Note: the PDK is modified. The flow below ran on IHP SG13G2 with a modified .lib file, in which the cells' delays, pin capacitances and power were randomly rescaled. The results are therefore not those of the original IHP SG13G2. The other PDK files (.lef, .gds, wire RC) are unchanged.

==> config.mk <==
export PLATFORM = ihp-sg13g2
export DESIGN_NAME = vga_timing_gen
export DESIGN_NICKNAME = d
export VERILOG_FILES = /design/src/rtl/vga_pkg.sv /design/src/rtl/vga_delay_line.sv /design/src/rtl/vga_timing_gen.sv
export SDC_FILE = /design/constraint.sdc
export NUM_CORES = 1
export LEC_CHECK = 0
export ABC_AREA = 1
export BUFFER_PORTS_ARGS = -buffer_cell sg13g2_buf_2
export CELL_PAD_IN_SITES_DETAIL_PLACEMENT = 0
export CELL_PAD_IN_SITES_GLOBAL_PLACEMENT = 1
export CORE_MARGIN = 20
export CORE_UTILIZATION = 40
export CTS_CLUSTER_SIZE = 6
export DETAILED_ROUTE_END_ITERATION = 7
export GPL_ROUTABILITY_DRIVEN = 0
export HOLD_SLACK_MARGIN = 0.03
export LIB_FILES = /design/modified/sg13g2_stdcell_typ_1p20V_25C.lib
export PLACE_DENSITY_LB_ADDON = 0.12
export SLEW_MARGIN = 20
export SYNTH_ARGS = -nofsm -noshare
export SYNTH_HDL_FRONTEND = slang
export SYNTH_HIERARCHICAL = 1
export SYNTH_SLANG_ARGS = --single-unit
==> constraint.sdc <==
create_clock -name clk -period 1.63 [get_ports clk]
set_input_delay 0.0815 -clock clk [delete_from_list [all_inputs] [get_ports clk]]
set_output_delay 0.0815 -clock clk [all_outputs]
set_load 0.02 [all_outputs]
==> src/rtl/vga_pkg.sv <==
// Shared constants and helpers for the VGA timing generator: default
// 640x480@60 timing, sync polarity names and timing arithmetic.
package vga_pkg;

  // Default 640x480@60 horizontal timing (pixel periods)
  localparam int DEF_H_ACTIVE = 640;
  localparam int DEF_H_FP     = 16;
  localparam int DEF_H_SYNC   = 96;
  localparam int DEF_H_BP     = 48;

  // Default 640x480@60 vertical timing (lines)
  localparam int DEF_V_ACTIVE = 480;
  localparam int DEF_V_FP     = 10;
  localparam int DEF_V_SYNC   = 2;
  localparam int DEF_V_BP     = 33;

  // Asserted level of a sync pin
  localparam bit POL_LOW  = 1'b0;
  localparam bit POL_HIGH = 1'b1;

  // Full period of one axis: active + porches + sync
  function automatic int vga_total(input int active, input int fp,
                                   input int sync, input int bp);
    return active + fp + sync + bp;
  endfunction

  // First counter value at which sync is asserted
  function automatic int vga_sync_start(input int active, input int fp);
    return active + fp;
  endfunction

endpackage

==> src/rtl/vga_delay_line.sv <==
// Clock-enable gated shift register with synchronous reset to RST_VAL.
// DEPTH = 0 degenerates to a straight wire so callers can ask for "no delay".
module vga_delay_line #(
  parameter int                WIDTH   = 3,
  parameter int                DEPTH   = 1,
  parameter logic [WIDTH-1:0]  RST_VAL = '0
) (
  input  logic             clk,
  input  logic             rst,
  input  logic             i_ce,
  input  logic [WIDTH-1:0] i_d,
  output logic [WIDTH-1:0] o_q
);

  if (DEPTH == 0) begin : g_wire
    logic w_unused;
    assign w_unused = &{1'b0, clk, rst, i_ce};
    assign o_q      = i_d;
  end else begin : g_shift
    logic [WIDTH-1:0] r_stage [DEPTH];

    // Shift one stage per enabled clock; reset clears every stage
    always_ff @(posedge clk) begin
      if (rst) begin
        for (int i = 0; i < DEPTH; i++) r_stage[i] <= RST_VAL;
      end else if (i_ce) begin
        r_stage[0] <= i_d;
        for (int i = 1; i < DEPTH; i++) r_stage[i] <= r_stage[i-1];
      end
    end

    assign o_q = r_stage[DEPTH-1];
  end

endmodule

==> src/rtl/vga_timing_gen.sv <==
// VGA timing generator: pixel clock-enable from the system clock, raster
// counters, request coordinates issued REQ_LEAD pixels ahead, and one aligned
// registered output stage for sync, blank and colour.
module vga_timing_gen
  import vga_pkg::*;
#(
  parameter int H_ACTIVE = DEF_H_ACTIVE,
  parameter int H_FP     = DEF_H_FP,
  parameter int H_SYNC   = DEF_H_SYNC,
  parameter int H_BP     = DEF_H_BP,
  parameter int V_ACTIVE = DEF_V_ACTIVE,
  parameter int V_FP     = DEF_V_FP,
  parameter int V_SYNC   = DEF_V_SYNC,
  parameter int V_BP     = DEF_V_BP,
  parameter bit HS_POL   = POL_LOW,
  parameter bit VS_POL   = POL_LOW,
  parameter int CLK_DIV  = 2,
  parameter int REQ_LEAD = 2,
  parameter int CW       = 8,
  parameter int CNT_W    = 10
) (
  input  logic             clk,
  input  logic             rst,
  input  logic             en,
  input  logic [CW-1:0]    R,
  input  logic [CW-1:0]    G,
  input  logic [CW-1:0]    B,
  output logic [CNT_W-1:0] x,
  output logic [CNT_W-1:0] y,
  output logic             req_valid,
  output logic             pix_ce,
  output logic             new_line,
  output logic             new_frame,
  output logic             VGA_CLK,
  output logic             VGA_HS,
  output logic             VGA_VS,
  output logic             VGA_BLANK_N,
  output logic             VGA_SYNC_N,
  output logic [CW-1:0]    VGA_R,
  output logic [CW-1:0]    VGA_G,
  output logic [CW-1:0]    VGA_B
);

  localparam int H_TOTAL  = vga_total(H_ACTIVE, H_FP, H_SYNC, H_BP);
  localparam int V_TOTAL  = vga_total(V_ACTIVE, V_FP, V_SYNC, V_BP);
  localparam int HS_START = vga_sync_start(H_ACTIVE, H_FP);
  localparam int HS_END   = HS_START + H_SYNC;
  localparam int VS_START = vga_sync_start(V_ACTIVE, V_FP);
  localparam int VS_END   = VS_START + V_SYNC;
  localparam int DIV_W    = (CLK_DIV <= 2) ? 1 : $clog2(CLK_DIV);
  // One extra bit so decode constants equal to 2^CNT_W still compare correctly
  localparam int CW1      = CNT_W + 1;

  if (CLK_DIV < 2) begin : g_err_div
    $error("vga_timing_gen: CLK_DIV must be 2 or more");
  end
  if (REQ_LEAD < 1 || REQ_LEAD > 8) begin : g_err_lead
    $error("vga_timing_gen: REQ_LEAD must be within 1..8");
  end
  if (H_TOTAL > (1 << CNT_W) || V_TOTAL > (1 << CNT_W)) begin : g_err_cnt
    $error("vga_timing_gen: timing totals exceed the counter range");
  end

  logic [DIV_W-1:0] r_div_cnt;
  logic [DIV_W-1:0] w_div_next;
  logic             w_tick;
  logic [CNT_W-1:0] r_hc, r_vc;
  logic [CNT_W-1:0] w_hc_next, w_vc_next;
  logic [CW1-1:0]   w_hc_ext, w_vc_ext;
  logic             w_hs_a, w_vs_a, w_vis;
  logic [2:0]       w_late;
  logic             r_pix_ce, r_new_line, r_new_frame, r_vga_clk;
  logic             r_vga_hs, r_vga_vs, r_blank_n, r_sync_n;
  logic [CW-1:0]    r_vga_r, r_vga_g, r_vga_b;

  // Divider and raster counter next-state; en = 0 leaves everything as is
  always_comb begin
    w_tick     = en && (r_div_cnt == DIV_W'(CLK_DIV - 1));
    w_div_next = r_div_cnt;
    w_hc_next  = r_hc;
    w_vc_next  = r_vc;
    if (en) begin
      w_div_next = w_tick ? '0 : r_div_cnt + DIV_W'(1);
    end
    if (w_tick) begin
      if (r_hc == CNT_W'(H_TOTAL - 1)) begin
        w_hc_next = '0;
        w_vc_next = (r_vc == CNT_W'(V_TOTAL - 1)) ? '0 : r_vc + CNT_W'(1);
      end else begin
        w_hc_next = r_hc + CNT_W'(1);
      end
    end
  end

  // Divider, pixel clock pin and one-cycle strobes, all aligned to the counter update
  always_ff @(posedge clk) begin
    if (rst) begin
      r_div_cnt   <= '0;
      r_vga_clk   <= 1'b0;
      r_pix_ce    <= 1'b0;
      r_new_line  <= 1'b0;
      r_new_frame <= 1'b0;
    end else begin
      r_div_cnt   <= w_div_next;
      r_vga_clk   <= (w_div_next >= DIV_W'(CLK_DIV / 2));
      r_pix_ce    <= w_tick;
      r_new_line  <= w_tick && (w_hc_next == '0);
      r_new_frame <= w_tick && (w_hc_next == '0) &&
                     ({1'b0, w_vc_next} == CW1'(V_ACTIVE));
    end
  end

  // Horizontal and vertical raster counters
  always_ff @(posedge clk) begin
    if (rst) begin
      r_hc <= '0;
      r_vc <= '0;
    end else begin
      r_hc <= w_hc_next;
      r_vc <= w_vc_next;
    end
  end

  // Decode of the request position
  always_comb begin
    w_hc_ext = {1'b0, r_hc};
    w_vc_ext = {1'b0, r_vc};
    w_vis    = (w_hc_ext < CW1'(H_ACTIVE)) && (w_vc_ext < CW1'(V_ACTIVE));
    w_hs_a   = (w_hc_ext >= CW1'(HS_START)) && (w_hc_ext < CW1'(HS_END));
    w_vs_a   = (w_vc_ext >= CW1'(VS_START)) && (w_vc_ext < CW1'(VS_END));
  end

  // The pin register below is the last of the REQ_LEAD stages
  vga_delay_line #(
    .WIDTH   (3),
    .DEPTH   (REQ_LEAD - 1),
    .RST_VAL (3'b000)
  ) u_delay (
    .clk  (clk),
    .rst  (rst),
    .i_ce (w_tick),
    .i_d  ({w_hs_a, w_vs_a, w_vis}),
    .o_q  (w_late)
  );

  // Output pin stage: sync at configured polarity, blank and gated colour
  always_ff @(posedge clk) begin
    if (rst) begin
      r_vga_hs  <= ~HS_POL;
      r_vga_vs  <= ~VS_POL;
      r_blank_n <= 1'b0;
      r_sync_n  <= 1'b1;
      r_vga_r   <= '0;
      r_vga_g   <= '0;
      r_vga_b   <= '0;
    end else if (w_tick) begin
      r_vga_hs  <= w_late[2] ^ ~HS_POL;
      r_vga_vs  <= w_late[1] ^ ~VS_POL;
      r_blank_n <= w_late[0];
      r_sync_n  <= ~(w_late[2] | w_late[1]);
      r_vga_r   <= w_late[0] ? R : '0;
      r_vga_g   <= w_late[0] ? G : '0;
      r_vga_b   <= w_late[0] ? B : '0;
    end
  end

  assign x           = r_hc;
  assign y           = r_vc;
  assign req_valid   = w_vis;
  assign pix_ce      = r_pix_ce;
  assign new_line    = r_new_line;
  assign new_frame   = r_new_frame;
  assign VGA_CLK     = r_vga_clk;
  assign VGA_HS      = r_vga_hs;
  assign VGA_VS      = r_vga_vs;
  assign VGA_BLANK_N = r_blank_n;
  assign VGA_SYNC_N  = r_sync_n;
  assign VGA_R       = r_vga_r;
  assign VGA_G       = r_vga_g;
  assign VGA_B       = r_vga_b;

endmodule

==> ihp-sg13g2_excerpts/config.mk <==
# Excerpt of ihp-sg13g2/config.mk
# A value set with ?= is a default, which the design's own settings replace.
export DONT_USE_CELLS += \
sg13g2_lgcp_1 \
sg13g2_sighold \
sg13g2_slgcp_1 \
sg13g2_dfrbp_2
export MIN_ROUTING_LAYER    ?= Metal2
export MAX_ROUTING_LAYER    ?= Metal5
==> ihp-sg13g2_excerpts/tech.lef <==
# Excerpt of ihp-sg13g2/lef/sg13g2_tech.lef
LAYER Metal1
  TYPE ROUTING ;
  DIRECTION HORIZONTAL ;
  PITCH 0.42 ;
  WIDTH 0.16 ;
END Metal1
LAYER Metal2
  TYPE ROUTING ;
  DIRECTION VERTICAL ;
  PITCH 0.48 ;
  WIDTH 0.20 ;
END Metal2
LAYER Metal3
  TYPE ROUTING ;
  DIRECTION HORIZONTAL ;
  PITCH 0.42 ;
  WIDTH 0.20 ;
END Metal3
LAYER Metal4
  TYPE ROUTING ;
  DIRECTION VERTICAL ;
  PITCH 0.48 ;
  WIDTH 0.20 ;
END Metal4
LAYER Metal5
  TYPE ROUTING ;
  DIRECTION HORIZONTAL ;
  PITCH 0.42 ;
  WIDTH 0.20 ;
END Metal5
# Excerpt of ihp-sg13g2/lef/sg13g2_stdcell.lef
SITE CoreSite
  CLASS CORE ;
  SIZE 0.48 BY 3.78 ;
END CoreSite
==> ihp-sg13g2_excerpts/setRC.tcl <==
# Excerpt of ihp-sg13g2/setRC.tcl
# Resistance in kohm and capacitance in pF, per um of wire. Final timing uses extracted values instead.
set_layer_rc -layer Metal2 -resistance 2.53519E-03 -capacitance 1.69121E-04
set_layer_rc -layer Metal3 -resistance 1.54329E-03 -capacitance 1.82832E-04
set_layer_rc -layer Metal4 -resistance 6.31424E-04 -capacitance 1.66454E-04
set_layer_rc -layer Metal5 -resistance 6.84051E-04 -capacitance 8.57431E-05
set_wire_rc -signal -resistance 2.07259E-03 -capacitance 1.73072E-04
set_wire_rc -clock -resistance 2.48603E-03 -capacitance 1.44812E-04
==> ihp-sg13g2_excerpts/modified/cells.lib <==
/* modified .lib: these are not the original PDK's values */
/* An excerpt, not the whole library; the values are the modified ones that the flow read. It holds,
   for a selection of cell families, the type with the most total area after synthesis (run 1). It
   also covers part of the worst setup path after synthesis (run 1). Delay tables are given for some
   arcs of that path, cut to the rows and columns near its slews and loads. The other tables are
   samples, cut to their first index points. Everything else is left out. */
/* /design/modified/sg13g2_stdcell_typ_1p20V_25C.lib (modified) */
library (sg13g2_stdcell_typ_1p20V_25C) {
  delay_model : table_lookup;
  capacitive_load_unit (1,pf);
  leakage_power_unit : "1pW";
  time_unit : "1ns";
  voltage_unit : "1V";
  nom_voltage : 1.2;
  power_lut_template (POWER_7x7ds1) {
    variable_1 : input_transition_time;
    variable_2 : total_output_net_capacitance;
  }
  lu_table_template (TIMING_DELAY_7x7ds1) {
    variable_1 : input_net_transition;
    variable_2 : total_output_net_capacitance;
  }
  power_lut_template (passive_POWER_7x1ds1) {
    variable_1 : input_transition_time;
  }
  cell (sg13g2_a22oi_1) {
    area : 10.8486;
    cell_leakage_power : 155.529;
    pin (Y) {
      direction : "output";
      function : "!((A1*A2)+(B1*B2))";
      timing () {
        related_pin : "A1";
        timing_sense : negative_unate;
        timing_type : combinational;
        cell_rise (TIMING_DELAY_7x7ds1) {
          index_1 ("0.0186, 0.0966, 0.174");
          index_2 ("0.001, 0.0234");
          values ( \
            "0.0713794, 0.244926", \
            "0.108277, 0.28889", \
            "0.130219, 0.325484" \
          );
        }
      }
      internal_power () {
        related_pin : "B2";
        rise_power (POWER_7x7ds1) {
          index_1 ("0.0186, 0.0966");
          index_2 ("0.001, 0.0234, 0.039");
          values ( \
            "0.00276063, 0.00302131, 0.00300873", \
            "0.00247813, 0.00278008, 0.00284454" \
          );
        }
      }
    }
    pin (A1) {
      direction : "input";
      capacitance : 0.00316568;
    }
    pin (A2) {
      direction : "input";
      capacitance : 0.0031576;
    }
    pin (B1) {
      direction : "input";
      capacitance : 0.00309863;
    }
    pin (B2) {
      direction : "input";
      capacitance : 0.0030757;
    }
  }
  cell (sg13g2_and2_1) {
    area : 9.072;
    cell_leakage_power : 273.844;
    pin (X) {
      direction : "output";
      function : "(A*B)";
    }
    pin (A) {
      direction : "input";
      capacitance : 0.00254256;
    }
    pin (B) {
      direction : "input";
      capacitance : 0.00253612;
    }
  }
  cell (sg13g2_and2_2) {
    area : 10.8864;
    pin (X) {
      direction : "output";
      function : "(A*B)";
      timing () {
        related_pin : "A";
        timing_sense : positive_unate;
        timing_type : combinational;
        cell_rise (TIMING_DELAY_7x7ds1) {
          index_1 ("0.0186, 0.0966, 0.174, 0.3294");
          index_2 ("0.001, 0.0468");
          values ( \
            "0.0664854, 0.129525", \
            "0.095938, 0.159659", \
            "0.117018, 0.182282", \
            "0.147784, 0.216157" \
          );
        }
      }
    }
    pin (A) {
      direction : "input";
      capacitance : 0.00253864;
    }
    pin (B) {
      direction : "input";
      capacitance : 0.00255322;
    }
  }
  cell (sg13g2_buf_1) {
    area : 7.2576;
    cell_leakage_power : 165.475;
    pin (X) {
      direction : "output";
      function : "A";
    }
    pin (A) {
      direction : "input";
      capacitance : 0.00230866;
    }
  }
  cell (sg13g2_buf_8) {
    area : 23.5872;
    pin (X) {
      direction : "output";
      function : "A";
      timing () {
        related_pin : "A";
        timing_sense : positive_unate;
        timing_type : combinational;
        cell_rise (TIMING_DELAY_7x7ds1) {
          index_1 ("0.0186, 0.0966, 0.174");
          index_2 ("0.001, 0.1872, 0.312");
          values ( \
            "0.0581052, 0.133859, 0.179481", \
            "0.0974256, 0.174403, 0.21987", \
            "0.123007, 0.202026, 0.247395" \
          );
        }
      }
    }
    pin (A) {
      direction : "input";
      capacitance : 0.0087371;
    }
  }
  cell (sg13g2_dfrbpq_1) {
    area : 48.9888;
    cell_leakage_power : 1169.08;
    pin (Q) {
      direction : "output";
      function : "IQ";
      timing () {
        related_pin : "CLK";
        timing_sense : non_unate;
        timing_type : rising_edge;
        cell_rise (TIMING_DELAY_7x7ds1) {
          index_1 ("0.0186, 0.0966");
          index_2 ("0.001, 0.0234, 0.039, 0.0648");
          values ( \
            "0.181322, 0.257005, 0.307252, 0.390621", \
            "0.224904, 0.301254, 0.351635, 0.434589" \
          );
        }
      }
    }
    pin (CLK) {
      direction : "input";
      capacitance : 0.0034898;
      internal_power () {
        rise_power (passive_POWER_7x1ds1) {
          index_1 ("0.0186, 0.0966, 0.174");
          values ( \
            "0.0111573, 0.0107671, 0.0107938" \
          );
        }
      }
    }
    pin (D) {
      direction : "input";
      capacitance : 0.00178872;
    }
    pin (RESET_B) {
      direction : "input";
      capacitance : 0.00640919;
    }
    ff (IQ,IQN) {
      clear : "RESET_B'";
      clocked_on : "CLK";
      next_state : "D";
    }
  }
  cell (sg13g2_inv_1) {
    area : 5.4432;
    cell_leakage_power : 70.5636;
    pin (Y) {
      direction : "output";
      function : "!(A)";
      timing () {
        related_pin : "A";
        timing_sense : negative_unate;
        timing_type : combinational;
        cell_rise (TIMING_DELAY_7x7ds1) {
          index_1 ("0.0186, 0.0966, 0.174");
          index_2 ("0.001, 0.0234");
          values ( \
            "0.0236494, 0.0976314", \
            "0.0458084, 0.146486", \
            "0.0568782, 0.185185" \
          );
        }
      }
    }
    pin (A) {
      direction : "input";
      capacitance : 0.00367034;
    }
  }
  cell (sg13g2_nand2_1) {
    area : 7.2576;
    cell_leakage_power : 185.24;
    pin (Y) {
      direction : "output";
      function : "!(A*B)";
    }
    pin (A) {
      direction : "input";
      capacitance : 0.00375171;
    }
    pin (B) {
      direction : "input";
      capacitance : 0.00387156;
    }
  }
  cell (sg13g2_nand2_2) {
    area : 10.8864;
    pin (Y) {
      direction : "output";
      function : "!(A*B)";
      timing () {
        related_pin : "A";
        timing_sense : negative_unate;
        timing_type : combinational;
        cell_fall (TIMING_DELAY_7x7ds1) {
          index_1 ("0.0186, 0.0966");
          index_2 ("0.001, 0.0468");
          values ( \
            "0.0341436, 0.158039", \
            "0.059857, 0.208959" \
          );
        }
      }
    }
    pin (A) {
      direction : "input";
      capacitance : 0.00726911;
    }
    pin (B) {
      direction : "input";
      capacitance : 0.00742707;
    }
  }
  cell (sg13g2_nor2_1) {
    area : 7.2576;
    cell_leakage_power : 131.019;
    pin (Y) {
      direction : "output";
      function : "!(A+B)";
      internal_power () {
        related_pin : "B";
        rise_power (POWER_7x7ds1) {
          index_1 ("0.0186, 0.0966");
          index_2 ("0.001, 0.0234");
          values ( \
            "0.00326349, 0.00387389", \
            "0.00314161, 0.00350383" \
          );
        }
      }
    }
    pin (A) {
      direction : "input";
      capacitance : 0.00316231;
    }
    pin (B) {
      direction : "input";
      capacitance : 0.00303582;
    }
  }
  cell (sg13g2_nor2_2) {
    area : 10.8864;
    pin (Y) {
      direction : "output";
      function : "!(A+B)";
      timing () {
        related_pin : "B";
        timing_sense : negative_unate;
        timing_type : combinational;
        cell_fall (TIMING_DELAY_7x7ds1) {
          index_1 ("0.0186, 0.0966");
          index_2 ("0.001, 0.0234, 0.039");
          values ( \
            "0.0217328, 0.0523714, 0.0715604", \
            "0.0424966, 0.0957548, 0.120384" \
          );
        }
      }
    }
    pin (A) {
      direction : "input";
      capacitance : 0.00603545;
    }
    pin (B) {
      direction : "input";
      capacitance : 0.00582849;
    }
  }
  cell (sg13g2_o21ai_1) {
    area : 9.072;
    cell_leakage_power : 262.145;
    pin (Y) {
      direction : "output";
      function : "!((A1+A2)*B1)";
      timing () {
        related_pin : "A1";
        timing_sense : negative_unate;
        timing_type : combinational;
        cell_rise (TIMING_DELAY_7x7ds1) {
          index_1 ("0.0186, 0.0966");
          index_2 ("0.001, 0.0234, 0.039");
          values ( \
            "0.0634994, 0.212446, 0.314435", \
            "0.0905809, 0.24323, 0.345488" \
          );
        }
      }
    }
    pin (A1) {
      direction : "input";
      capacitance : 0.00431558;
    }
    pin (A2) {
      direction : "input";
      capacitance : 0.00427597;
    }
    pin (B1) {
      direction : "input";
      capacitance : 0.00410833;
    }
  }
  cell (sg13g2_tiehi) {
    area : 7.2576;
    cell_leakage_power : 61.5501;
    pin (L_HI) {
      direction : "output";
      function : "1";
    }
  }
  cell (sg13g2_xnor2_1) {
    area : 14.5152;
    cell_leakage_power : 370.057;
    pin (Y) {
      direction : "output";
      function : "!(A^B)";
      timing () {
        related_pin : "A";
        timing_sense : non_unate;
        timing_type : combinational;
        cell_rise (TIMING_DELAY_7x7ds1) {
          index_1 ("0.0186, 0.0966, 0.174");
          index_2 ("0.001, 0.0234");
          values ( \
            "0.0641874, 0.21997", \
            "0.0966866, 0.257928", \
            "0.116876, 0.290713" \
          );
        }
      }
    }
    pin (A) {
      direction : "input";
      capacitance : 0.00618397;
    }
    pin (B) {
      direction : "input";
      capacitance : 0.00559714;
    }
  }
}
The following results are with the modified .lib, not the original.
* After elaboration in Yosys (flattened, before gate mapping)
Memories as Yosys holds them, arrays and structs flattened.
Cells that the tools add are included.
W data, S select, Z words.
** Storage, ports and cells
- Word-level logic and storage cells :: 57
- Register bits after elaboration :: 53
- Input bits :: 27
- Output and inout bits :: 53
- Memory bits (writable) :: 3
- Memories kept :: 1
** Operators by class
- $add $sub $neg :: 3
- Magnitude comparators :: 7
- Reductions and logical operators :: 8
- Bitwise operators :: 4
- Equal/unequal tests :: 3
- Mux-type cells :: 17
** Memories
- u_delay.g_shift.r_stage :: depth 1, width 3, rd ports 1, clocked after memory_dff 0, wr ports 1, line vga_delay_line.sv:20 : logic [WIDTH-1:0] r_stage [DEPTH];
** Operators by type and width (count)
- $mux W10 :: 5
- $mux W8 :: 3
- $add A10 B1 Y10 const B :: 2
- $eq A10 B10 Y1 const B :: 2
- $lt A10 B10 Y1 const B :: 2
- $lt A10 B9 Y1 const B :: 2
- $eq A10 B9 Y1 const B :: 1
- $ge A10 B10 Y1 const B :: 1
- $ge A10 B9 Y1 const B :: 1
- $logic_not A10 Y1 :: 1
- $mux W1 :: 8
- $logic_and A1 B1 Y1 :: 6
- $mux W3 :: 1
- $not A1 Y1 :: 3
- $reduce_or A3 Y1 :: 1
- $add A1 B1 Y1 const B :: 1
- $ge A1 B1 Y1 const B :: 1
- $or A1 B1 Y1 :: 1

* Logic depth before layout (Yosys ltp)
Gate-level depths: netlist (run 1).
- Word-level depth :: 6
- Gate-level depth with buffers :: 13
- Depth with buffers taken out :: 12

* By module
The synthesis (run 1) kept the hierarchy.
** Modules (own cells, without submodules)
- vga_timing_gen :: area an instance 4589.6 µm², cells each 287, seq. area each 2547.4 µm², instances 1
- vga_delay_line :: area an instance 241.3 µm², cells each 15, seq. area each 147.0 µm², instances 1

* Least setup slack after synthesis (run 1)
No wires, ideal clock.
- Kind :: reg-to-reg
- From :: register r_div_cnt
- To :: register r_new_frame, in the netlist new_frame
- Path buffers :: 1
- Path slack :: 0.212 ns
- Period minus slack after synthesis :: 1.418 ns
- Arrival :: 1.277 ns
- Setup time :: 0.141 ns
- Data required time :: 1.489 ns
- Cell stages (with the launch flop) :: 13
- Cells stage by stage :: dfrbpq_1 > and2_2 > buf_8 > and2_2 > nand2_2 > nor3_2 > and2_2 > nor2_2 > nor2_2 > nand2_2 > nor2_2 > nand2_2 > nor2_2
** On the way
- Longest elaborated chain between the ends :: 5
- Elaborated cells between the ends (all ways) :: 7
- Those cells by class :: eq/ne: 1; mux: 2; reduce/logical: 4
** RTL lines
- from (decl) :: line vga_timing_gen.sv:64 : logic [DIV_W-1:0] r_div_cnt;
- from (signal assigned) :: line vga_timing_gen.sv:104 : r_div_cnt <= w_div_next;
- $logic_and A1 B1 Y1 (*) :: line vga_timing_gen.sv:78 : w_tick = en && (r_div_cnt == DIV_W'(CLK_DIV - 1));
- named net w_tick :: line vga_timing_gen.sv:66 : logic w_tick;
- $mux W10 :: line vga_timing_gen.sv:85 : if (w_tick) begin
- $logic_not A10 Y1 :: line vga_timing_gen.sv:108 : r_new_frame <= w_tick && (w_hc_next == '0) &&
- $logic_and A1 B1 Y1 :: line vga_timing_gen.sv:108
- $logic_and A1 B1 Y1 (*) :: line vga_timing_gen.sv:108
- to (signal assigned) :: line vga_timing_gen.sv:108
- to (decl) :: line vga_timing_gen.sv:72 : logic r_pix_ce, r_new_line, r_new_frame, r_vga_clk;
The timed path passes the listed nets; every way through them passes the cells marked *.
A chain may end at the register's enable or synchronous reset.

* Worst setup path in the final report (run 1)
- From :: register r_hc[7], in the netlist x[7]
- To :: register r_new_frame, in the netlist new_frame
** On the way
- Longest elaborated chain between the ends :: 6
- Elaborated cells between the ends (all ways) :: 10
- Those cells by class :: add/sub: 1; eq/ne: 2; mux: 4; reduce/logical: 3
** RTL lines
- from (decl) :: line vga_timing_gen.sv:67 : logic [CNT_W-1:0] r_hc, r_vc;
- from (signal assigned) :: line vga_timing_gen.sv:119 : r_hc <= w_hc_next;
- $add A10 B1 Y10 / $eq A10 B10 Y1 (equally long branches) :: line vga_timing_gen.sv:90, vga_timing_gen.sv:86
- $mux W10 :: line vga_timing_gen.sv:86 : if (r_hc == CNT_W'(H_TOTAL - 1)) begin
- $mux W10 :: line vga_timing_gen.sv:85
- $logic_not A10 Y1 :: line vga_timing_gen.sv:108
- $logic_and A1 B1 Y1 :: line vga_timing_gen.sv:108
- $logic_and A1 B1 Y1 (*) :: line vga_timing_gen.sv:108
Mark *: on every way between the ends. The rest lies on a longest branch, timed or not.

* The excerpt's cells in the synthesized netlist (run 1)
** Cells by type
- dfrbpq_1 :: count 55, area 2694.4 µm²
- nor2_1 :: count 68, area 493.5 µm²
- a22oi_1 :: count 22, area 238.7 µm²
- nand2_1 :: count 26, area 188.7 µm²
- and2_1 :: count 18, area 163.3 µm²
- inv_1 :: count 26, area 141.5 µm²
- o21ai_1 :: count 9, area 81.6 µm²
- nor2_2 :: count 7, area 76.2 µm²
- buf_1 :: count 9, area 65.3 µm²
- nand2_2 :: count 5, area 54.4 µm²
- buf_8 :: count 2, area 47.2 µm²
- and2_2 :: count 3, area 32.7 µm²
- xnor2_1 :: count 2, area 29.0 µm²
- tiehi :: count 2, area 14.5 µm²
- other types (10) :: count 48, area 509.8 µm²
- all cells :: count 302, area 4830.9 µm²

* Slew, load and delay along the worst setup path after synthesis (run 1)
No wires, ideal clock.
** Launch
- Kind :: reg-to-reg
- Launch clock arrival :: 0.0000 ns
** Arcs
- dfrbpq_1 :: arc CLK to Q, transitions rise to rise, slew at the input 0.0000 ns, load 0.0257 pF, arc delay 0.2538 ns
- and2_2 :: arc A to X, transitions rise to rise, slew at the input 0.1302 ns, load 0.0089 pF, arc delay 0.1162 ns
- buf_8 :: arc A to X, transitions rise to rise, slew at the input 0.0330 ns, load 0.0481 pF, arc delay 0.0846 ns
- and2_2 :: arc A to X, transitions rise to rise, slew at the input 0.0392 ns, load 0.0201 pF, arc delay 0.1007 ns
- nand2_2 :: arc A to Y, transitions rise to fall, slew at the input 0.0476 ns, load 0.0208 pF, arc delay 0.1013 ns
- nor3_2 :: arc C to Y, transitions fall to rise, slew at the input 0.1146 ns, load 0.0119 pF, arc delay 0.1371 ns
- and2_2 :: arc A to X, transitions rise to rise, slew at the input 0.1347 ns, load 0.0147 pF, arc delay 0.1256 ns
- nor2_2 :: arc B to Y, transitions rise to fall, slew at the input 0.0418 ns, load 0.0057 pF, arc delay 0.0357 ns
- nor2_2 :: arc B to Y, transitions fall to rise, slew at the input 0.0416 ns, load 0.0074 pF, arc delay 0.0635 ns
- nand2_2 :: arc A to Y, transitions rise to fall, slew at the input 0.0589 ns, load 0.0057 pF, arc delay 0.0614 ns
- nor2_2 :: arc B to Y, transitions fall to rise, slew at the input 0.0462 ns, load 0.0074 pF, arc delay 0.0650 ns
- nand2_2 :: arc A to Y, transitions rise to fall, slew at the input 0.0583 ns, load 0.0097 pF, arc delay 0.0732 ns
- nor2_2 :: arc A to Y, transitions fall to rise, slew at the input 0.0586 ns, load 0.0018 pF, arc delay 0.0592 ns
** End of the path
- Arrival :: 1.2773 ns
- Data required time :: 1.4890 ns
- Path slack :: 0.2118 ns

The following results are with the modified .lib, not the original.
==> metrics.txt, run 1 <==
status finished clean; wire length of the first global-routing pass 15360 um; per-cell routed wire length 22.14 um; worst-case vdd ir drop 0.008535 V; register-to-register setup slack 150 ps; Post-CTS Repair Setup Buffers 0; Tapcell Cnt 0; H-tree levels 3; total negative slack 0 ps; Clk Latency, worst-skew pair 260 ps; sum of routed wire segments on Metal2 5451 um; CTS Root Buffer Type sg13g2_buf_4; Leak 431.2 nW; share of final-layout standard cells stronger than drive strength 1 23.80%; proportion of power drawn by the clock network 24.0%; Crit path arrival time 1610 ps; area added between synthesis and finish 28.61%; number of antenna violations at the first check in global routing 0; Hold Path Sink VGA_B[2]; min Tclk post-route 1482 ps; number of cells traversed by the worst hold path 3; Worst Reg2Reg Path Length in Cells 12; buffers added on ports 79; synthesized flop and latch total 55; register area share after synthesis 55.77%; r2r endpoint new_frame; total clock buffers created by CTS 9; maximum count of clock buffers along a single path 2; Synth area leader sg13g2_dfrbpq_1; die span in y 149.9 um; pins over their fanout limit 0; wirelength, routed 10140 um; critical path startpoint category flip-flop; number of nets still failing antenna checks after routing 0; filler cell count 716; number of failing setup endpoints in the final timing report 0; Max Fanout on Critical Path 6; max-slew headroom at the worst pin 87.42%; switching power 400.1 uW; die outline area 22470 um2; setup repair after global routing missed its margin false; top cells by area, synth sg13g2_dfrbpq_1 56%, sg13g2_nor2_1 10%, sg13g2_a22oi_1 4.9%; max-cap violations 0; Worst Hold Slack 55.29 ps; Net Sw Frac 15.40%; total length of routed Metal4 wires 38 um; PnR Total Power 2.598 mW; number of warnings issued by yosys 4; Final HPWL DP 8132 um; worst setup skew after layout 6.609 ps; internal cell power 2.197 mW; count of cell types in the netlist 24; effective utilization at floorplan 41.71%; startpoint of the worst hold path B[2]; standard-cell row count 28; gate count of the mapped netlist 302; Final nets 486; path type of the worst min-delay path primary input to flip-flop; leading cell types by count after synthesis 68 x sg13g2_nor2_1, 55 x sg13g2_dfrbpq_1, 26 x sg13g2_inv_1, 26 x sg13g2_nand2_1, 22 x sg13g2_a22oi_1; Avg Inst Size Synth 16.00 um2; proportion of netlist area held by the largest area contributor 55.77%; Hold Violations, Final 0; Worst Path Required 1750 ps; Setup crit end kind flip-flop; crit share post-route 90.94%; per-cell via count in the routed design 5.039; cell with the most instances after synthesis sg13g2_nor2_1; share of power burned in combinational logic 5.0%; Post-synth top flop sg13g2_dfrbpq_1; maximum number of pins on one net before global-route repair 9; drc violations 0; clock tree from TritonCTS built; routed vias 2308; part of the total power dissipated in sequential elements 71.0%; Reg clk slew, reported paths 60 ps; global router's overall resource usage 6.219%; worst setup path category flip-flop to flip-flop; area of the mapped netlist 4832 um2; power per standard cell area 418.0 nW/um2; number of global-route vias before repair 2426; Congestion Overflow GR 0; clk sink count 55; Diodes inserted 0; RR Startpoint x[7]; Max Clk Rate 674.6 MHz; transition time of the tightest slew-check pin 315.4 ps; Chip Width 149.9 um; Metal3 wire len 4647 um; First-pass DRT Iterations 4; DRT iter0 DRCs 88; Max Slew Vio Count 0; I/O Pins 80; area of the core region 11580 um2
==> placed cells by master (no fill, tap or decap) <==
cell / netlist / layout
sg13g2_a21oi_1: 3 / 3
sg13g2_a22oi_1: 22 / 22
sg13g2_and2_1: 18 / 18
sg13g2_and2_2: 3 / 3
sg13g2_and3_1: 11 / 10
sg13g2_and3_2: 0 / 1
sg13g2_and4_1: 2 / 2
sg13g2_buf_1: 9 / 17
sg13g2_buf_2: 0 / 79
sg13g2_buf_4: 0 / 9
sg13g2_dfrbpq_1: 55 / 55
sg13g2_dlygate4sd3_1: 0 / 8
sg13g2_inv_1: 26 / 27
sg13g2_inv_2: 1 / 1
sg13g2_nand2_1: 26 / 26
sg13g2_nand2_2: 5 / 5
sg13g2_nand2b_1: 1 / 1
sg13g2_nand3_1: 7 / 7
sg13g2_nor2_1: 68 / 67
sg13g2_nor2_2: 7 / 8
sg13g2_nor2b_1: 1 / 1
sg13g2_nor3_1: 17 / 17
sg13g2_nor3_2: 3 / 3
sg13g2_nor4_1: 2 / 2
sg13g2_o21ai_1: 9 / 9
sg13g2_tiehi: 2 / 55
sg13g2_xnor2_1: 2 / 2
==> routing by layer <==
layer | track usage [%] | share of wire [%] | vias to the layer above
Metal5 | 0 | 0 | -
Metal4 | 0 | 0.37 | 0
Metal3 | 10.07 | 46 | 11
Metal1 | - | - | 1285
Metal2 | 15.42 | 54 | 1012
==> final cells by class <==
class | instances | area, um2 | area share, %
Clock buffer | 9 | 130.6 | 2.102
Clock inverter | 1 | 5.443 | 0.08759
Inverter | 27 | 148.8 | 2.394
Multi-Input combinational cell | 207 | 1865 | 30.01
Timing Repair Buffer | 104 | 970.7 | 15.62
Tie cell | 55 | 399.2 | 6.423
Sequential cell | 55 | 2694 | 43.36
==> cell families after synthesis <==
logic type | Yosys count | synth area share [%]
other | 2 | 0.3005
buffers and inverters | 38 | 5.408
AO/OA/AOI/OAI | 34 | 7.194
XOR/XNOR | 2 | 0.6009
flip-flops | 55 | 55.77
AND/OR/NAND/NOR | 171 | 30.72
==> critical path, cell delays in order, from the launching register on <==
cell             delay (ps)
sg13g2_dfrbpq_1         270
sg13g2_inv_2            100
sg13g2_nand2_1           80
sg13g2_nor2_1           100
sg13g2_and3_2           190
sg13g2_nand2_1          120
sg13g2_nand2_1          110
sg13g2_nor2_1            70
sg13g2_nor2_2            60
sg13g2_nand2_1           70
sg13g2_nor2_1            70
sg13g2_nand2_1           80
sg13g2_nor2_2            50
==> flip-flops by register name, indices dropped and copies added, names as in the netlist <==
| register | count |
|---|---|
| VGA_B | 8 |
| VGA_BLANK_N | 1 |
| VGA_G | 8 |
| VGA_HS | 1 |
| VGA_R | 8 |
| VGA_SYNC_N | 1 |
| VGA_VS | 1 |
| new_frame | 1 |
| new_line | 1 |
| pix_ce | 1 |
| r_div_cnt | 1 |
| u_delay/g_shift.r_stage | 3 |
| x | 10 |
| y | 10 |
==> power by group through the flow <==
stage          registers [mW]  clock network, mW  logic (mW)
6_report                 1.84              0.623       0.130
5_1_grt                  1.84              0.700       0.142
4_1_cts                  1.84              0.644       0.123
3_5_place_dp             1.88                  0       0.113
3_3_place_gp             1.88                  0       0.112
2_1_floorplan            1.88                  0      0.0526
==> through the flow <==
stage / setup slack, ps / area [um2] / utilization, % / instances
finish: 147.7 / 6214 / 53.65 / 458
global route: 15.21 / 6214 / 53.65 / 458
CTS: 97.10 / 6162 / 53.20 / 455
detailed placement: 120.1 / 5944 / 51.32 / 440
global placement: 186.3 / 5944 / 51.32 / 440
floorplan: 211.8 / 5216 / - / 355
==> worst max path at each step <==
stage          slack [ps]  depth (start not counted)       from   endpoint
3_3_place_gp          190                         11       x[9]  new_frame
2_1_floorplan         210                         12  r_div_cnt  new_frame
3_5_place_dp          120                         11       x[5]  new_frame
5_1_grt                20                         10       x[0]  new_frame
6_report              150                         12       x[7]  new_frame
4_1_cts               100                         11       x[5]  new_frame
==> what timing repair did <==
action,CTS,global route
gates resized for setup,0,2
hold endpoints to repair,6,3
setup endpoints to repair,0,1
hold buffers,5,3
No activity file was read; power rests on OpenSTA's default activity.
==> inputs of run 2 (changes only) <==
--- a/config.mk
+++ b/config.mk
@@ -10,13 +10,14 @@
 export CELL_PAD_IN_SITES_DETAIL_PLACEMENT = 0
 export CELL_PAD_IN_SITES_GLOBAL_PLACEMENT = 1
 export CORE_MARGIN = 20
-export CORE_UTILIZATION = 40
+export CORE_UTILIZATION = 41
 export CTS_CLUSTER_SIZE = 6
 export DETAILED_ROUTE_END_ITERATION = 7
 export GPL_ROUTABILITY_DRIVEN = 0
 export HOLD_SLACK_MARGIN = 0.03
 export LIB_FILES = /design/modified/sg13g2_stdcell_typ_1p20V_25C.lib
 export PLACE_DENSITY_LB_ADDON = 0.12
+export RECOVER_POWER = 50
 export SLEW_MARGIN = 20
 export SYNTH_ARGS = -nofsm -noshare
 export SYNTH_HDL_FRONTEND = slang
The following results are with the modified .lib, not the original.
==> run 2 against run 1 <==
Effect of this change:
- non-clock buffer count is 5 lower
- via count is 2.2% lower
- first-iteration DRC count is 3.4% lower
- total power is 0.65% lower
- die area is 1.8% lower
- fmax is 1.4% lower
- critical path type is now primary input to flip-flop
- largest cell class unchanged
==> metrics.txt, run 2 (synthesized netlist as in run 1, its figures left out) <==
area added between synthesis and finish 25.20%; Diodes inserted 0 (unchanged); die outline area 22070 um2 (-1.8%); Hold Violations, Final 0 (unchanged); Critical Path Max Stage Delay 360 ps (+90 ps); total length of routed Metal4 wires 120 um (+220%); clk sink count 55 (unchanged); Crit path arrival time 1620 ps (about the same); multi-input gate area in the final layout 1865 um2 (unchanged); maximum count of clock buffers along a single path 2 (unchanged); total clock buffers created by CTS 9 (unchanged); Reg clk slew, reported paths 60 ps (about the same); PnR Total Power 2.581 mW (-0.65%); setup repair after global routing missed its margin false; total negative slack 0 ps (unchanged); per-cell via count in the routed design 4.985 (-1.1%); filler cell count 726 (+1.4%); number of nets still failing antenna checks after routing 0 (unchanged); effective utilization at floorplan 42.27% (+0.56 points); critical path startpoint category primary input; top library cells by usage in the layout, fill and taps aside 67 x sg13g2_nor2_1, 67 x sg13g2_buf_1, 55 x sg13g2_dfrbpq_1, 55 x sg13g2_tiehi, 28 x sg13g2_buf_2; CP Cell Sequence dlygate4sd3_1 -> buf_2 -> and2_2 -> nand2_1 -> nor2_1 -> nand2_2 -> nor3_1 -> nor2_1 -> nor2_1 -> nand2_1 -> nor2_1 -> nand2_1 -> nor2_2; power per standard cell area 426.6 nW/um2 (+2.1%); clock tree from TritonCTS built; min Tclk post-route 1504 ps (+21.29 ps); Leak 418.2 nW (-3.0%); share of final-layout standard cells stronger than drive strength 1 12.80% (-11 points); CTS Root Buffer Type sg13g2_buf_4; cell with the most instances on the worst path sg13g2_nor2_1; Chip Width 148.6 um (-0.90%); Metal3 wire len 4366 um (-6.0%); Final nets 481 (-1.0%); Util after Layout 52.92% (-0.73 points); number of global-route vias before repair 2497 (+2.9%); wirelength, routed 9742 um (-3.9%); routed vias 2258 (-2.2%); worst setup path category primary input to flip-flop; path type of the worst min-delay path primary input to flip-flop; worst-case vdd ir drop 0.005370 V (-37%); Max Clk Rate 665.1 MHz (-1.4%); area of the core region 11430 um2 (-1.3%); worst setup skew after layout 6.963 ps (+0.3540 ps); Congestion Overflow GR 0 (unchanged); Register Area 2694 um2 (unchanged); drc violations 0 (unchanged); transition time of the tightest slew-check pin 284.2 ps (-31.25 ps); number of failing setup endpoints in the final timing report 0 (unchanged); Max Fanout on Critical Path 6 (unchanged); maximum number of pins on one net before global-route repair 9 (unchanged); Max Slew Vio Count 0 (unchanged); Post-CTS Repair Setup Buffers 0 (unchanged); pins over their fanout limit 0 (unchanged); crit share post-route 92.24% (+1.3 points); Setup crit end kind flip-flop; standard-cell row count 28 (unchanged); wire length of the first global-routing pass 15290 um (-0.42%); First-pass DRT Iterations 4 (unchanged); die span in y 148.6 um (-0.90%); buffers added on ports 79 (unchanged); Worst Hold Slack 51.48 ps (-3.807 ps); sum of routed wire segments on Metal2 5255 um (-3.6%); per-cell routed wire length 21.51 um (-2.8%); Worst Path Required 1740 ps (about the same); Worst path slowest cell sg13g2_dlygate4sd3_1; max-cap violations 0 (unchanged); number of antenna violations at the first check in global routing 0 (unchanged); I/O Pins 80 (unchanged); Final HPWL DP 8026 um (-1.3%); DRT iter0 DRCs 85 (-3.4%); status finished clean; max-slew headroom at the worst pin 88.67% (+1.2 points); Clk Latency, worst-skew pair 250 ps (about the same); Tapcell Cnt 0 (unchanged); H-tree levels 3 (unchanged); global router's overall resource usage 6.234% (+0.016 points)
[run 2: cell count changes in the layout (fill, tap and decap cells not counted)]
cell and delta:
sg13g2_buf_1 +50, sg13g2_buf_2 -51, sg13g2_dlygate4sd3_1 -4
[run 2: area by class of cell]
cell class                      count  area share [%]
Sequential cell                    55           44.54
Multi-Input combinational cell    207           30.83
Timing Repair Buffer               99           13.32
Tie cell                           55           6.599
Inverter                           27           2.460
Clock buffer                        9           2.160
Clock inverter                      1         0.08998
[run 2: power breakdown]
part | internal, mW | switching [mW]
sequential | 1.84 | 0.00475
clock | 0.297 | 0.321
combinational | 0.0498 | 0.0677
[run 2: worst max-delay path, delay by kind of cell]
family                 cells  cell delay (ps)
and+or+nand+nor           11             1080
buffers and inverters      2              440
[run 2: worst paths after layout]
kind / startpoint / endpoint / slack [ps] / cells past startpoint
max: en / new_frame / 130 / 13
min: rst / y[5] / 50 / 2
max reg2reg: x[2] / new_frame / 130 / 10
min reg2reg: VGA_G[7] / VGA_G[7] / 350 / 2
[run 2: timing repair]
item,4_1_cts,5_1_grt
gates resized for setup,0,2
hold buffers,4,0
endpoints found under the hold margin,4,0
setup endpoints to repair,0,1
[run 2: metal layers]
layer / GRT usage [%] / vias to the layer above / part of all wire [%]
Metal1: - / 1282 / -
Metal2: 15.74 / 964 / 54
Metal3: 9.904 / 12 / 45
Metal4: 0 / 0 / 1.2
Metal5: 0 / - / 0
[run 2: stage by stage]
stage                     cell area [um2]  cells  setup slack (ps)
after floorplan                      5216    355             211.8
after global placement               5937    439             185.6
after detailed placement             5937    439             120.5
after CTS                            6138    453             90.74
after global routing                 6049    453             7.427
final                                6049    453             126.4
==> inputs of run 3 (changes only) <==
--- a/config.mk
+++ b/config.mk
@@ -10,16 +10,15 @@
 export CELL_PAD_IN_SITES_DETAIL_PLACEMENT = 0
 export CELL_PAD_IN_SITES_GLOBAL_PLACEMENT = 1
 export CORE_MARGIN = 20
-export CORE_UTILIZATION = 41
+export CORE_UTILIZATION = 37
 export CTS_CLUSTER_SIZE = 6
 export DETAILED_ROUTE_END_ITERATION = 7
 export GPL_ROUTABILITY_DRIVEN = 0
 export HOLD_SLACK_MARGIN = 0.03
 export LIB_FILES = /design/modified/sg13g2_stdcell_typ_1p20V_25C.lib
-export PLACE_DENSITY_LB_ADDON = 0.12
+export PLACE_DENSITY_LB_ADDON = 0.1
 export RECOVER_POWER = 50
 export SLEW_MARGIN = 20
 export SYNTH_ARGS = -nofsm -noshare
 export SYNTH_HDL_FRONTEND = slang
-export SYNTH_HIERARCHICAL = 1
 export SYNTH_SLANG_ARGS = --single-unit
==> constraint.sdc (replaced) <==
create_clock -name clk -period 1.25 [get_ports clk]
set_input_delay 0.0625 -clock clk [delete_from_list [all_inputs] [get_ports clk]]
set_output_delay 0.0625 -clock clk [all_outputs]
set_load 0.02 [all_outputs]
The following results are with the modified .lib, not the original.
==> run 3 against run 2 <==
Effect of this change:
- critical path depth shrank 4
- non-clock buffer count grew 78
- combinational power grew 65%
- clock power increased by 41%
- global-route usage down 0.40 points
- total power rose by 34%
- die area is 5.2% higher
- final cell count grew 13%
- sequential power increased by 30%
- core utilization grew 2.4 points
- sequential share of layout area down 4.6 points
- register-to-register slack got worse by 100 ps
- critical path type is now flip-flop to flip-flop
- critical endpoint unchanged
- highest routed layer unchanged
==> metrics.txt, run 3 <==
post-placement worst setup slack -32.67 ps (-153.2 ps); count of cell types in the netlist 29 (+21%); share of final-layout standard cells stronger than drive strength 1 21.09% (+8.3 points); Final nets 535 (+11%); PnR Total Power 3.468 mW (+34%); transition time of the tightest slew-check pin 239.5 ps (-44.61 ps); proportion of power drawn by the clock network 25.2% (+1.2 points); Congestion Overflow GR 0 (unchanged); worst setup skew after layout 7.968 ps (+1.005 ps); Clk Latency, worst-skew pair 250 ps (about the same); Leak 450.1 nW (+7.6%); area of the mapped netlist 4670 um2 (-3.3%); gate count of the mapped netlist 277 (-8.3%); maximum count of clock buffers along a single path 2 (unchanged); worst-case vdd ir drop 0.007032 V (+31%); Worst Path Required 1370 ps (-370 ps); path type of the worst min-delay path primary input to flip-flop; switching power 515.6 uW (+31%); Placed Area 6115 um2 (+3.0%); per-cell routed wire length 19.86 um (-7.7%); drc violations 0 (unchanged); Net Sw Frac 14.87% (-0.40 points); synthesized flop and latch total 55 (unchanged); total negative slack 0 ps (unchanged); Util after Layout 55.28% (+2.4 points); wirelength, routed 10170 um (+4.4%); number of global-route vias before repair 2493 (-0.16%); die outline area 23210 um2 (+5.2%); Crit path arrival time 1350 ps (-270 ps); filler cell count 749 (+3.2%); number of warnings issued by yosys 1 (-3); top library cells by usage in the layout, fill and taps aside 118 x sg13g2_buf_1, 55 x sg13g2_tiehi, 53 x sg13g2_nor2_1, 49 x sg13g2_dfrbpq_1, 43 x sg13g2_buf_2; crit share post-route 98.26%; die span in y 152.4 um (+2.6%); area of the core region 12260 um2 (+7.3%); post-synthesis compound-gate area fraction 9.191% (+2.0 points); simple-gate share of the synthesized area 27.47% (-3.3 points); Diodes inserted 0 (unchanged); max-cap violations 0 (unchanged); final non-filler cell total 512 (+13%); parity-gate share of the synthesized area counting xor and xnor cells 0% (-0.60 points); Final HPWL DP 7993 um (-0.41%); Max Clk Rate 814.1 MHz; total clock buffers created by CTS 9 (unchanged); leading cell type in the layout, fill and taps excluded sg13g2_buf_1; buffers added on ports 79 (unchanged); H-tree levels 3 (unchanged); summed area of non-filler cells in the final layout 6777 um2 (+12%); Worst path slowest cell sg13g2_dfrbpq_1; number of failing setup endpoints in the final timing report 0 (unchanged); number of antenna violations at the first check in global routing 0 (unchanged); share of power burned in combinational logic 5.6% (+1.0 points); post-placement cell count 458 (+4.3%); First-pass DRT Iterations 5 (+1); Max Slew Vio Count 0 (unchanged); Final WS setup 21.69 ps (-104.7 ps); wire length of the first global-routing pass 15240 um (-0.37%); clk sink count 55 (unchanged); Chip Width 152.4 um (+2.6%); Max Fanout on Critical Path 6 (unchanged); Tapcell Cnt 0 (unchanged); main combinational cell family by area after synthesis simple AND/OR/NAND/NOR gates; cell with the most instances after synthesis sg13g2_nor2_1; Synth area leader sg13g2_dfrbpq_1; Post-synth top flop sg13g2_dfrbpq_1; leading cell types by count after synthesis 63 x sg13g2_nor2_1, 55 x sg13g2_dfrbpq_1, 22 x sg13g2_a22oi_1, 22 x sg13g2_inv_1, 18 x sg13g2_nand2_1; global router's overall resource usage 5.838% (-0.40 points); area added between synthesis and finish 45.10%; effective utilization at floorplan 38.09% (-4.2 points); pins over their fanout limit 0 (unchanged); maximum number of pins on one net before global-route repair 9 (unchanged); top cells by area, synth sg13g2_dfrbpq_1 58%, sg13g2_nor2_1 9.8%, sg13g2_a22oi_1 5.1%; CTS Root Buffer Type sg13g2_buf_4; Worst Hold Slack 50.63 ps (-0.8533 ps); Setup crit end kind flip-flop; setup repair after global routing missed its margin true; routed vias 2407 (+6.6%); I/O Pins 80 (unchanged); CP Cell Sequence and2_1 -> and3_2 -> buf_8 -> and3_2 -> nand2_2 -> and2_1 -> o21ai_1 -> and3_1 -> and4_1; max-slew headroom at the worst pin 90.45% (+1.8 points); standard-cell row count 29 (+3.6%); min Tclk post-route 1228 ps; portion of netlist area occupied by mux cells 0% (unchanged); clock tree from TritonCTS built; part of the total power dissipated in sequential elements 69.2% (-2.3 points); Critical Path Max Stage Delay 230 ps (-130 ps); Avg Inst Size Synth 16.86 um2 (+5.4%); DRT iter0 DRCs 68 (-20%); status finished clean; worst setup path category flip-flop to flip-flop; per-cell via count in the routed design 4.701 (-5.7%); internal cell power 2.952 mW (+35%); register area share after synthesis 57.70% (+1.9 points); proportion of netlist area held by the largest area contributor 57.70% (+1.9 points); Reg clk slew, reported paths 60 ps (about the same); power per standard cell area 511.7 nW/um2 (+20%); critical path startpoint category flip-flop; number of nets still failing antenna checks after routing 0 (unchanged); Hold Violations, Final 0 (unchanged)
## run 3: worst max-delay path, delay by kind of cell (launching register included)
| family | cells | cell delay [ps] |
|---|---|---|
| compound gates | 1 | 50 |
| simple gates | 7 | 730 |
| flops | 1 | 230 |
| buf+inv | 1 | 90 |
## run 3: layout make-up
cell class | instances | area, um2 | area share, %
Sequential cell | 55 | 2705 | 39.92
Tie cell | 55 | 399.2 | 5.890
Clock buffer | 14 | 166.9 | 2.463
Timing Repair Buffer | 177 | 1559 | 23.00
Multi-Input combinational cell | 187 | 1804 | 26.61
Clock inverter | 1 | 5.443 | 0.08032
Inverter | 23 | 137.9 | 2.035
## run 3: timing repair
| item | in CTS | in global routing |
|---|---|---|
| gates cloned | 0 | 0 |
| endpoints found under the setup margin | 13 | 31 |
| hold buffers | 17 | 2 |
| setup buffers | 3 | 18 |
| pin swaps | 3 | 14 |
| resized for setup | 10 | 28 |
| endpoints found under the hold margin | 17 | 2 |
## run 3: power groups by stage
stage               clock network, mW  logic, mW  registers, mW
finish                          0.874      0.195           2.40
global route                    0.975      0.213           2.39
CTS                             0.910      0.190           2.40
detailed placement                  0      0.145           2.44
global placement                    0      0.145           2.44
floorplan                           0     0.0641           2.45
## run 3: cell families after synthesis
family | after synthesis
AND/OR/NAND/NOR | 145
flip-flops | 55
AO/OA/AOI/OAI | 42
buffers and inverters | 34
other | 1
## run 3: final timing paths
path / startpoint / end / slack [ps] / cells past startpoint
max: x[3] / new_frame / 20 / 9
min: B[4] / VGA_B[4] / 50 / 3
max reg2reg: x[3] / new_frame / 20 / 9
min reg2reg: VGA_B[7] / VGA_B[7] / 350 / 2
## run 3: routing by layer
| metal | share of wire [%] | wire length (um) | track usage [%] | up-vias |
|---|---|---|---|---|
| Metal1 | - | - | - | 1371 |
| Metal3 | 44 | 4504 | 9.546 | 27 |
| Metal2 | 54 | 5463 | 14.35 | 1009 |
| Metal5 | 0 | 0 | 0 | - |
| Metal4 | 2.0 | 200 | 0 | 0 |
